File: config.mk
export PLATFORM = asap7
export DESIGN_NAME = imm_extend_pipe
export DESIGN_NICKNAME = d
export VERILOG_FILES = /design/src/rtl/imm_ext_pkg.sv /design/src/rtl/imm_ext_core.sv /design/src/rtl/imm_extend_pipe.sv
export SDC_FILE = /design/constraint.sdc
export NUM_CORES = 1
export LEC_CHECK = 0
export BUFFER_PORTS_ARGS = -buffer_cell BUFx2_ASAP7_75t_R
export CORE_AREA = 1 1 12 14.9
export CORNER = TC
export DETAILED_ROUTE_END_ITERATION = 10
export DIE_AREA = 0 0 13 15.9
export HOLD_SLACK_MARGIN = 12.0
export SLEW_MARGIN = 10
export SYNTH_ARGS = -nofsm -noshare
export SYNTH_HDL_FRONTEND = slang
export SYNTH_SLANG_ARGS = --single-unit
File: constraint.sdc
# times in ps, capacitances in fF
create_clock -name clk -period 280 [get_ports clk]
set_clock_uncertainty 10 [all_clocks]
set_input_delay 70 -clock clk [delete_from_list [all_inputs] [get_ports clk]]
set_output_delay 70 -clock clk [all_outputs]
set_load 2 [all_outputs]
File: src/rtl/imm_ext_pkg.sv
// rtl/imm_ext_pkg.sv - shared types and default parameters for the immediate extension stage
package imm_ext_pkg;

  typedef enum logic [1:0] {
    EXT_SIGN   = 2'b00,
    EXT_ZERO   = 2'b01,
    EXT_UPPER  = 2'b10,
    EXT_BRANCH = 2'b11
  } ext_mode_t;

  localparam int WL_DEF       = 32;
  localparam int IW_DEF       = 16;
  localparam int BR_SHIFT_DEF = 2;

endpackage

File: src/rtl/imm_ext_core.sv
// rtl/imm_ext_core.sv - combinational immediate widening; IMMEXT_BRANCH_EN enables the branch-offset shifter
module imm_ext_core
  import imm_ext_pkg::*;
#(
  parameter int WL       = WL_DEF,
  parameter int IW       = IW_DEF,
  parameter int BR_SHIFT = BR_SHIFT_DEF
) (
  input  logic [IW-1:0] imm,
  input  logic [1:0]    mode,
  output logic [WL-1:0] ext,
  output logic          err
);

  generate
    if (BR_SHIFT < 0 || BR_SHIFT >= WL) begin : g_bad_shift
      $error("imm_ext_core: BR_SHIFT must satisfy 0 <= BR_SHIFT < WL");
    end
  endgenerate

  logic [WL-1:0] sext;
  logic [WL-1:0] zext;
  logic [WL-1:0] uext;

  assign sext = {{(WL-IW){imm[IW-1]}}, imm};
  assign zext = {{(WL-IW){1'b0}}, imm};
  assign uext = {imm, {(WL-IW){1'b0}}};

  // Select the widened value for the requested mode; without the branch
  // feature mode 11 falls back to sign extension and is flagged.
  always_comb begin
    ext = sext;
    err = 1'b0;
    case (ext_mode_t'(mode))
      EXT_SIGN:   ext = sext;
      EXT_ZERO:   ext = zext;
      EXT_UPPER:  ext = uext;
`ifdef IMMEXT_BRANCH_EN
      EXT_BRANCH: ext = sext << BR_SHIFT;
`else
      EXT_BRANCH: begin
        ext = sext;
        err = 1'b1;
      end
`endif
      default: ;
    endcase
  end

endmodule

File: src/rtl/imm_extend_pipe.sv
// rtl/imm_extend_pipe.sv - registered immediate extension with two-entry skid buffer (IMMEXT_BRANCH_EN selects branch mode)
module imm_extend_pipe
  import imm_ext_pkg::*;
#(
  parameter int WL       = WL_DEF,
  parameter int IW       = IW_DEF,
  parameter int BR_SHIFT = BR_SHIFT_DEF
) (
  input  logic          clk,
  input  logic          rst,
  input  logic          in_valid,
  output logic          in_ready,
  input  logic [IW-1:0] imm,
  input  logic [1:0]    mode,
  input  logic          flush,
  output logic          out_valid,
  input  logic          out_ready,
  output logic [WL-1:0] ext,
  output logic          out_err
);

  generate
    if (WL <= IW) begin : g_bad_width
      $error("imm_extend_pipe: WL must be greater than IW");
    end
  endgenerate

  logic [WL-1:0] core_ext;
  logic          core_err;

  imm_ext_core #(
    .WL       (WL),
    .IW       (IW),
    .BR_SHIFT (BR_SHIFT)
  ) u_core (
    .imm  (imm),
    .mode (mode),
    .ext  (core_ext),
    .err  (core_err)
  );

  logic          main_valid;
  logic [WL-1:0] main_ext;
  logic          main_err;
  logic          skid_valid;
  logic [WL-1:0] skid_ext;
  logic          skid_err;

  logic accept;
  logic drain;

  // in_ready depends only on registered state, so out_ready never reaches it combinationally
  assign in_ready  = !skid_valid;
  assign accept    = in_valid && in_ready;
  assign drain     = main_valid && out_ready;
  assign out_valid = main_valid;
  assign ext       = main_ext;
  assign out_err   = main_err;

  // Main/skid register control: flush beats everything, skid refills main on drain.
  always_ff @(posedge clk or posedge rst) begin
    if (rst) begin
      main_valid <= 1'b0;
      main_ext   <= '0;
      main_err   <= 1'b0;
      skid_valid <= 1'b0;
      skid_ext   <= '0;
      skid_err   <= 1'b0;
    end else if (flush) begin
      main_valid <= 1'b0;
      skid_valid <= 1'b0;
    end else if (drain) begin
      if (skid_valid) begin
        main_ext   <= skid_ext;
        main_err   <= skid_err;
        skid_valid <= 1'b0;
      end else if (accept) begin
        main_ext <= core_ext;
        main_err <= core_err;
      end else begin
        main_valid <= 1'b0;
      end
    end else if (accept) begin
      if (!main_valid) begin
        main_valid <= 1'b1;
        main_ext   <= core_ext;
        main_err   <= core_err;
      end else begin
        skid_valid <= 1'b1;
        skid_ext   <= core_ext;
        skid_err   <= core_err;
      end
    end
  end

endmodule
# After elaboration in Yosys (flattened, before gate mapping)
# Index checks and enable logic that the tools add are counted.
[classes] eq_ne=6 n_mux=21 bitwise=2 n_reduce_logical=13
[op_table] op="$mux 32" count=5
[op_table] op="$pmux 32 s3" count=1
[op_table] op="$mux 1" count=15
[op_table] op="$reduce_and 4->1" count=2
[op_table] op="$ne 3x3->1 const B" count=2
[op_table] op="$reduce_bool 3->1" count=2
[op_table] op="$eq 2x2->1 const B" count=2
[op_table] op="$reduce_bool 2->1" count=2
[op_table] op="$reduce_and 3->1" count=1
[op_table] op="$eq 2x1->1 const B" count=1
[op_table] op="$logic_and 1x1->1" count=2
[op_table] op="$logic_not 2->1" count=1
[op_table] op="$ne 2x1->1 const B" count=1
[op_table] op="$not 1->1" count=2
[op_table] op="$reduce_and 2->1" count=1
[op_table] op="$reduce_or 2->1" count=1
[op_table] op="$logic_not 1->1" count=1
[totals] ff_bits=68 input_bits=23 output_inout_bits=35 elab_cells=48

# Longest topological paths before layout
[depth] word_depth=6 mapped_depth=7 mapped_depth_nobuf=4

# Modules after synthesis
# Synthesis repeated with hierarchy kept, for this count alone.
[hier_totals] cells_unflattened=434 hier_area_um2=57.533
[modules_own_cells] module="imm_extend_pipe" n_inst=1 cells_per_inst=375 area_per_inst_um2=51.788 seq_area_each_um2=25.777
[modules_own_cells] module="imm_ext_core" n_inst=1 cells_per_inst=59 area_per_inst_um2=5.745 seq_area_each_um2=0.000

# Least setup slack after synthesis
# No wires, ideal clock.
[synth_timing] kind="reg-to-reg" from="reg skid_valid" to="reg main_err, in the netlist out_err" setup_time_ps=26.3 t_arrival_ps=227.3 required_ps=243.7 slack_ps=16.4 path_stages_with_launch=7 n_path_buf=2 synth_period_minus_slack_ps=263.6 path_cell_list="DFFASRHQNx1 -> INVx2 -> BUFx2 -> BUFx2 -> AO32x1 -> OAI21x1 -> AOI21x1"
[synth_between] elab_chain_cells=4 word_cells_on_any_way=7 cone_classes="2 x mux; 5 x reduce/logical"
[synth_lines] item="from (decl)" line_no="imm_extend_pipe.sv:45" rtl="logic skid_valid;"
[synth_lines] item="from (signal assigned)" line_no="imm_extend_pipe.sv:66" rtl="skid_valid <= 1'b0;"
[synth_lines] item="from (signal assigned)" line_no="imm_extend_pipe.sv:71" rtl="skid_valid <= 1'b0;"
[synth_lines] item="from (signal assigned)" line_no="imm_extend_pipe.sv:76" rtl="skid_valid <= 1'b0;"
[synth_lines] item="$logic_not 1->1" line_no="imm_extend_pipe.sv:53" rtl="assign in_ready = !skid_valid;"
[synth_lines] item="$logic_and 1x1->1" line_no="imm_extend_pipe.sv:54" rtl="assign accept = in_valid && in_ready;"
[synth_lines] item="$reduce_bool 2->1 (no line)"
[synth_lines] item="$reduce_and 4->1 (no line)"
[synth_lines] item="to (signal assigned)" line_no="imm_extend_pipe.sv:75" rtl="main_err <= skid_err;"
[synth_lines] item="to (signal assigned)" line_no="imm_extend_pipe.sv:79" rtl="main_err <= core_err;"
[synth_lines] item="to (signal assigned)" line_no="imm_extend_pipe.sv:87" rtl="main_err <= core_err;"
[synth_lines] item="to (decl)" line_no="imm_extend_pipe.sv:44" rtl="logic main_err;"
# Parallel ways exist; a longest one is shown, timed or not.
# A chain may end at the register's enable or synchronous reset.

# Final worst setup path
[layout_timing] from="reg main_valid, in the netlist out_valid" to="out out_valid"
[layout_rtl] item="from (decl)" line_no="imm_extend_pipe.sv:42" rtl="logic main_valid;"
[layout_rtl] item="from (signal assigned)" line_no="imm_extend_pipe.sv:63" rtl="main_valid <= 1'b0;"
[layout_rtl] item="from (signal assigned)" line_no="imm_extend_pipe.sv:70" rtl="main_valid <= 1'b0;"
[layout_rtl] item="from (signal assigned)" line_no="imm_extend_pipe.sv:81" rtl="main_valid <= 1'b0;"
[layout_rtl] item="to (decl)" line_no="imm_extend_pipe.sv:16" rtl="output logic out_valid,"
# No word-level cell between the ends.

==> results.sh <==
export IMPL_multi_input_area_um2=27.5
export IMPL_power_density_mw_per_mm2=12300
export IMPL_crit_end="out_valid"
export IMPL_post_route_period_util=0.967
export IMPL_synth_area_um2=58.9
export IMPL_synth_cells=398
export IMPL_vdd_ir_drop_max_v=0.00441
export IMPL_seq_area_frac_synth=0.438
export IMPL_drc=0
export IMPL_grt_pass1_wl_um=2040
export IMPL_wl_um=1290
export IMPL_ios=58
export IMPL_ctsLongestPathBuffers=2
export IMPL_max_freq_mhz=3690
export IMPL_nNetsFinal=542
export IMPL_switching_share=0.327
export IMPL_crit_fanout=10
export IMPL_status="complete, no violations"
export IMPL_dr_total_vias=4235
export IMPL_drv_slew=0
export IMPL_grt_pass1_vias=3996
export IMPL_cts_sinks=68
export IMPL_overflow=0
export IMPL_dr_pass1_iters=4
export IMPL_finalHoldViolations=0
export IMPL_synth_cell_type_count=30
export IMPL_die_y_um=15.9
export IMPL_use_m3=0.166
export IMPL_tightest_slew_ps=132
export IMPL_cts_tree="built"
export IMPL_p_clk_frac=0.246
export IMPL_rows=51
export IMPL_path_class="register to output port"
export IMPL_ff2ff_path_depth=4
export IMPL_worstReg2RegStart="out_valid"
export IMPL_fill_cells=812
export IMPL_grt_max_degree=69
export IMPL_setup_tns_ps=0
export IMPL_htree_levels=3
export IMPL_core_um2=151
export IMPL_drv_cap=0
export IMPL_worstSetupEndpointType="output port"
export IMPL_grtUsageTotal=0.0791
export IMPL_power_internal_uw=581
export IMPL_top_usage_layer="M2"
export IMPL_die_x_um=13
export IMPL_drt_vias_per_instance=6.77
export IMPL_p_seq_frac=0.462
export IMPL_die_area_um2=207
export IMPL_power_frac_comb=0.292
export IMPL_root_buffer="BUFx4"
export IMPL_ys_ff_latch=68
export IMPL_r2r_setup_slack_ps=14
export IMPL_holdCritPathClass="input pin to register"
export IMPL_cp_startpoint="out_valid"
export IMPL_start_util=0.390
export IMPL_clock_latency_ps=63
export IMPL_dp_hpwl_um=898
export IMPL_drive_above_1_share=0.353
export IMPL_place_congestion=0.545
export IMPL_slowest_stage="DFFASRHQNx1"
export IMPL_p_leak_nw=47.9
export IMPL_setup_viol=0
export IMPL_cp_start_kind="register"
export IMPL_crit_path_max_incr_delay_ps=73
export IMPL_p_total_uw=864
export IMPL_syn2layout_area_growth_pct=18.9
export IMPL_path_clk_slew_ps=23
export IMPL_first_iter_violations=124
export IMPL_grt_setup_unrepaired="false"
export IMPL_seq_area_um2=25.8
export IMPL_layout_min_cycle_time_ps=271
export IMPL_maxSlewHeadroom=0.589
export IMPL_detail_route_antenna_nets=0
export IMPL_r2r_end="ext[25]"
export IMPL_p_switching_uw=282
export IMPL_yosysWarningCount=1
export IMPL_gr_usage_m2=0.168
export IMPL_worstPathArrival_ps=191
export IMPL_worstPathRequired_ps=200
export IMPL_wire_per_inst_um=2.07
export IMPL_antennaDiodeCount=0
export IMPL_io_buffers=57
export IMPL_crit_chain="INVx3, BUFx3"
export IMPL_grt_use_m4=0.0225
export IMPL_avgSynthCellArea_um2=0.148
export IMPL_cts_buffers=9
==> cells in the final DEF (no fill, tap or decap), drive strengths merged <==
master and n:
AOI211 15, NOR2 1, OA211 16, AO21 22, AO32 1, OR3 2
OA21 34, NAND2 17, OAI21 32, AND4 17, BUF 100, DFFASRHQN 68
INV 42, OR4 1, AND3 2, AND2 17, AND5 1, OA33 1
TIEHI 68, AOI21 51, OR2 1, AO22 15
==> worst max-delay path, delay by kind of cell (launching register included) <==
kind	cells	cell delay, ps
buf+inv	2	52
flops	1	73
==> metal layers <==
metal / part of all wire / vias up / wire length (µm)
M1: - / 1568 / -
M2: 0.36 / 2403 / 469
M3: 0.52 / 210 / 668
M4: 0.076 / 54 / 98
M5: 0.044 / 0 / 57
M6: 0 / 0 / 0
M7: 0 / - / 0
==> stage by stage <==
| step | hold WS [ps] | cell area (µm²) | utilization | worst slack, ps | instances |
|---|---|---|---|---|---|
| 6_report | 21.0 | 70.1 | 0.464 | 9.21 | 626 |
| 5_1_grt | 18.7 | 70.1 | 0.464 | 0.470 | 626 |
| 4_1_cts | 18.9 | 70.1 | 0.464 | 1.60 | 624 |
| 3_5_place_dp | 47.4 | 67.8 | 0.449 | 10.6 | 604 |
| 3_3_place_gp | 46.8 | 67.8 | 0.449 | 14.3 | 604 |
| 2_1_floorplan | 45.5 | 61.8 | - | 16.4 | 465 |
==> layout make-up <==
cell class | instances | area share
clock buffers | 16 | 0.0256
inverters | 42 | 0.0279
multi-input cells | 246 | 0.392
flip-flops and latches | 68 | 0.368
well taps | 102 | 0.0425
tie cells | 68 | 0.0425
repair buffers | 84 | 0.102
==> synth_stat cells <==
cell,n,area (µm²)
DFFASRHQNx1,68,25.8
AOI21x1,51,5.95
INVx1,39,1.71
OA21x2,34,3.47
OAI21x1,32,3.73
BUFx2,28,2.04
AO21x1,22,1.92
AND2x2,17,1.49
AND4x1,17,1.74
NAND2x1,17,1.49
OA211x2,16,1.87
AOI211x1,15,2.62
AO22x2,11,1.60
BUFx3,6,0.525
BUFx6f,5,0.729
AO22x1,4,0.525
AND3x1,2,0.175
OR3x1,2,0.175
AND5x1,1,0.117
AO32x1,1,0.117
BUFx12f,1,0.262
BUFx4f,1,0.117
INVx2,1,0.0583
INVx3,1,0.0729
INVx5,1,0.102
NOR2x2,1,0.146
OA33x2,1,0.146
OR2x2,1,0.0875
OR4x1,1,0.102
TIEHIx1,1,0.0437
==> state kept, by name, indices dropped and copies added, names as in the netlist <==
register    count
ext            32
skid_valid      1
out_valid       1
out_err         1
skid_ext       32
skid_err        1
==> repair_timing <==
item | in CTS | in global routing
gates cloned | 1 | 0
hold buffers | 1 | 0
gates resized for setup | 2 | 0
setup buffers | 2 | 3
endpoints found under the setup margin | 1 | 2
endpoints found under the hold margin | 1 | 0
==> how the worst min path moves through the flow <==
stage,startpoint,cells past startpoint,to,slack [ps]
after global placement,skid_ext[7],1,skid_ext[7],47
after floorplan,skid_ext[31],1,skid_ext[31],46
final,flush,3,out_valid,21
after detailed placement,skid_ext[31],1,skid_ext[31],47
after CTS,flush,3,out_valid,19
after global routing,flush,3,out_valid,19
==> power by group through the flow <==
stage / clock network (mW) / registers, mW / logic, mW
after CTS: 0.215 / 0.400 / 0.255
after floorplan: 0 / 0.402 / 0.191
after detailed placement: 0 / 0.408 / 0.250
after global placement: 0 / 0.407 / 0.248
final: 0.212 / 0.399 / 0.252
after global routing: 0.222 / 0.403 / 0.267
==> cell families (layout without fill, tap and decap cells) <==
family | after synthesis | in the layout | share of synthesized area
compound gates | 187 | 187 | 0.373
buf+inv | 83 | 142 | 0.0953
flops | 68 | 68 | 0.438
other cells | 1 | 68 | 0.000743
simple gates | 59 | 59 | 0.0936
No activity file was read; power rests on OpenSTA's default activity.
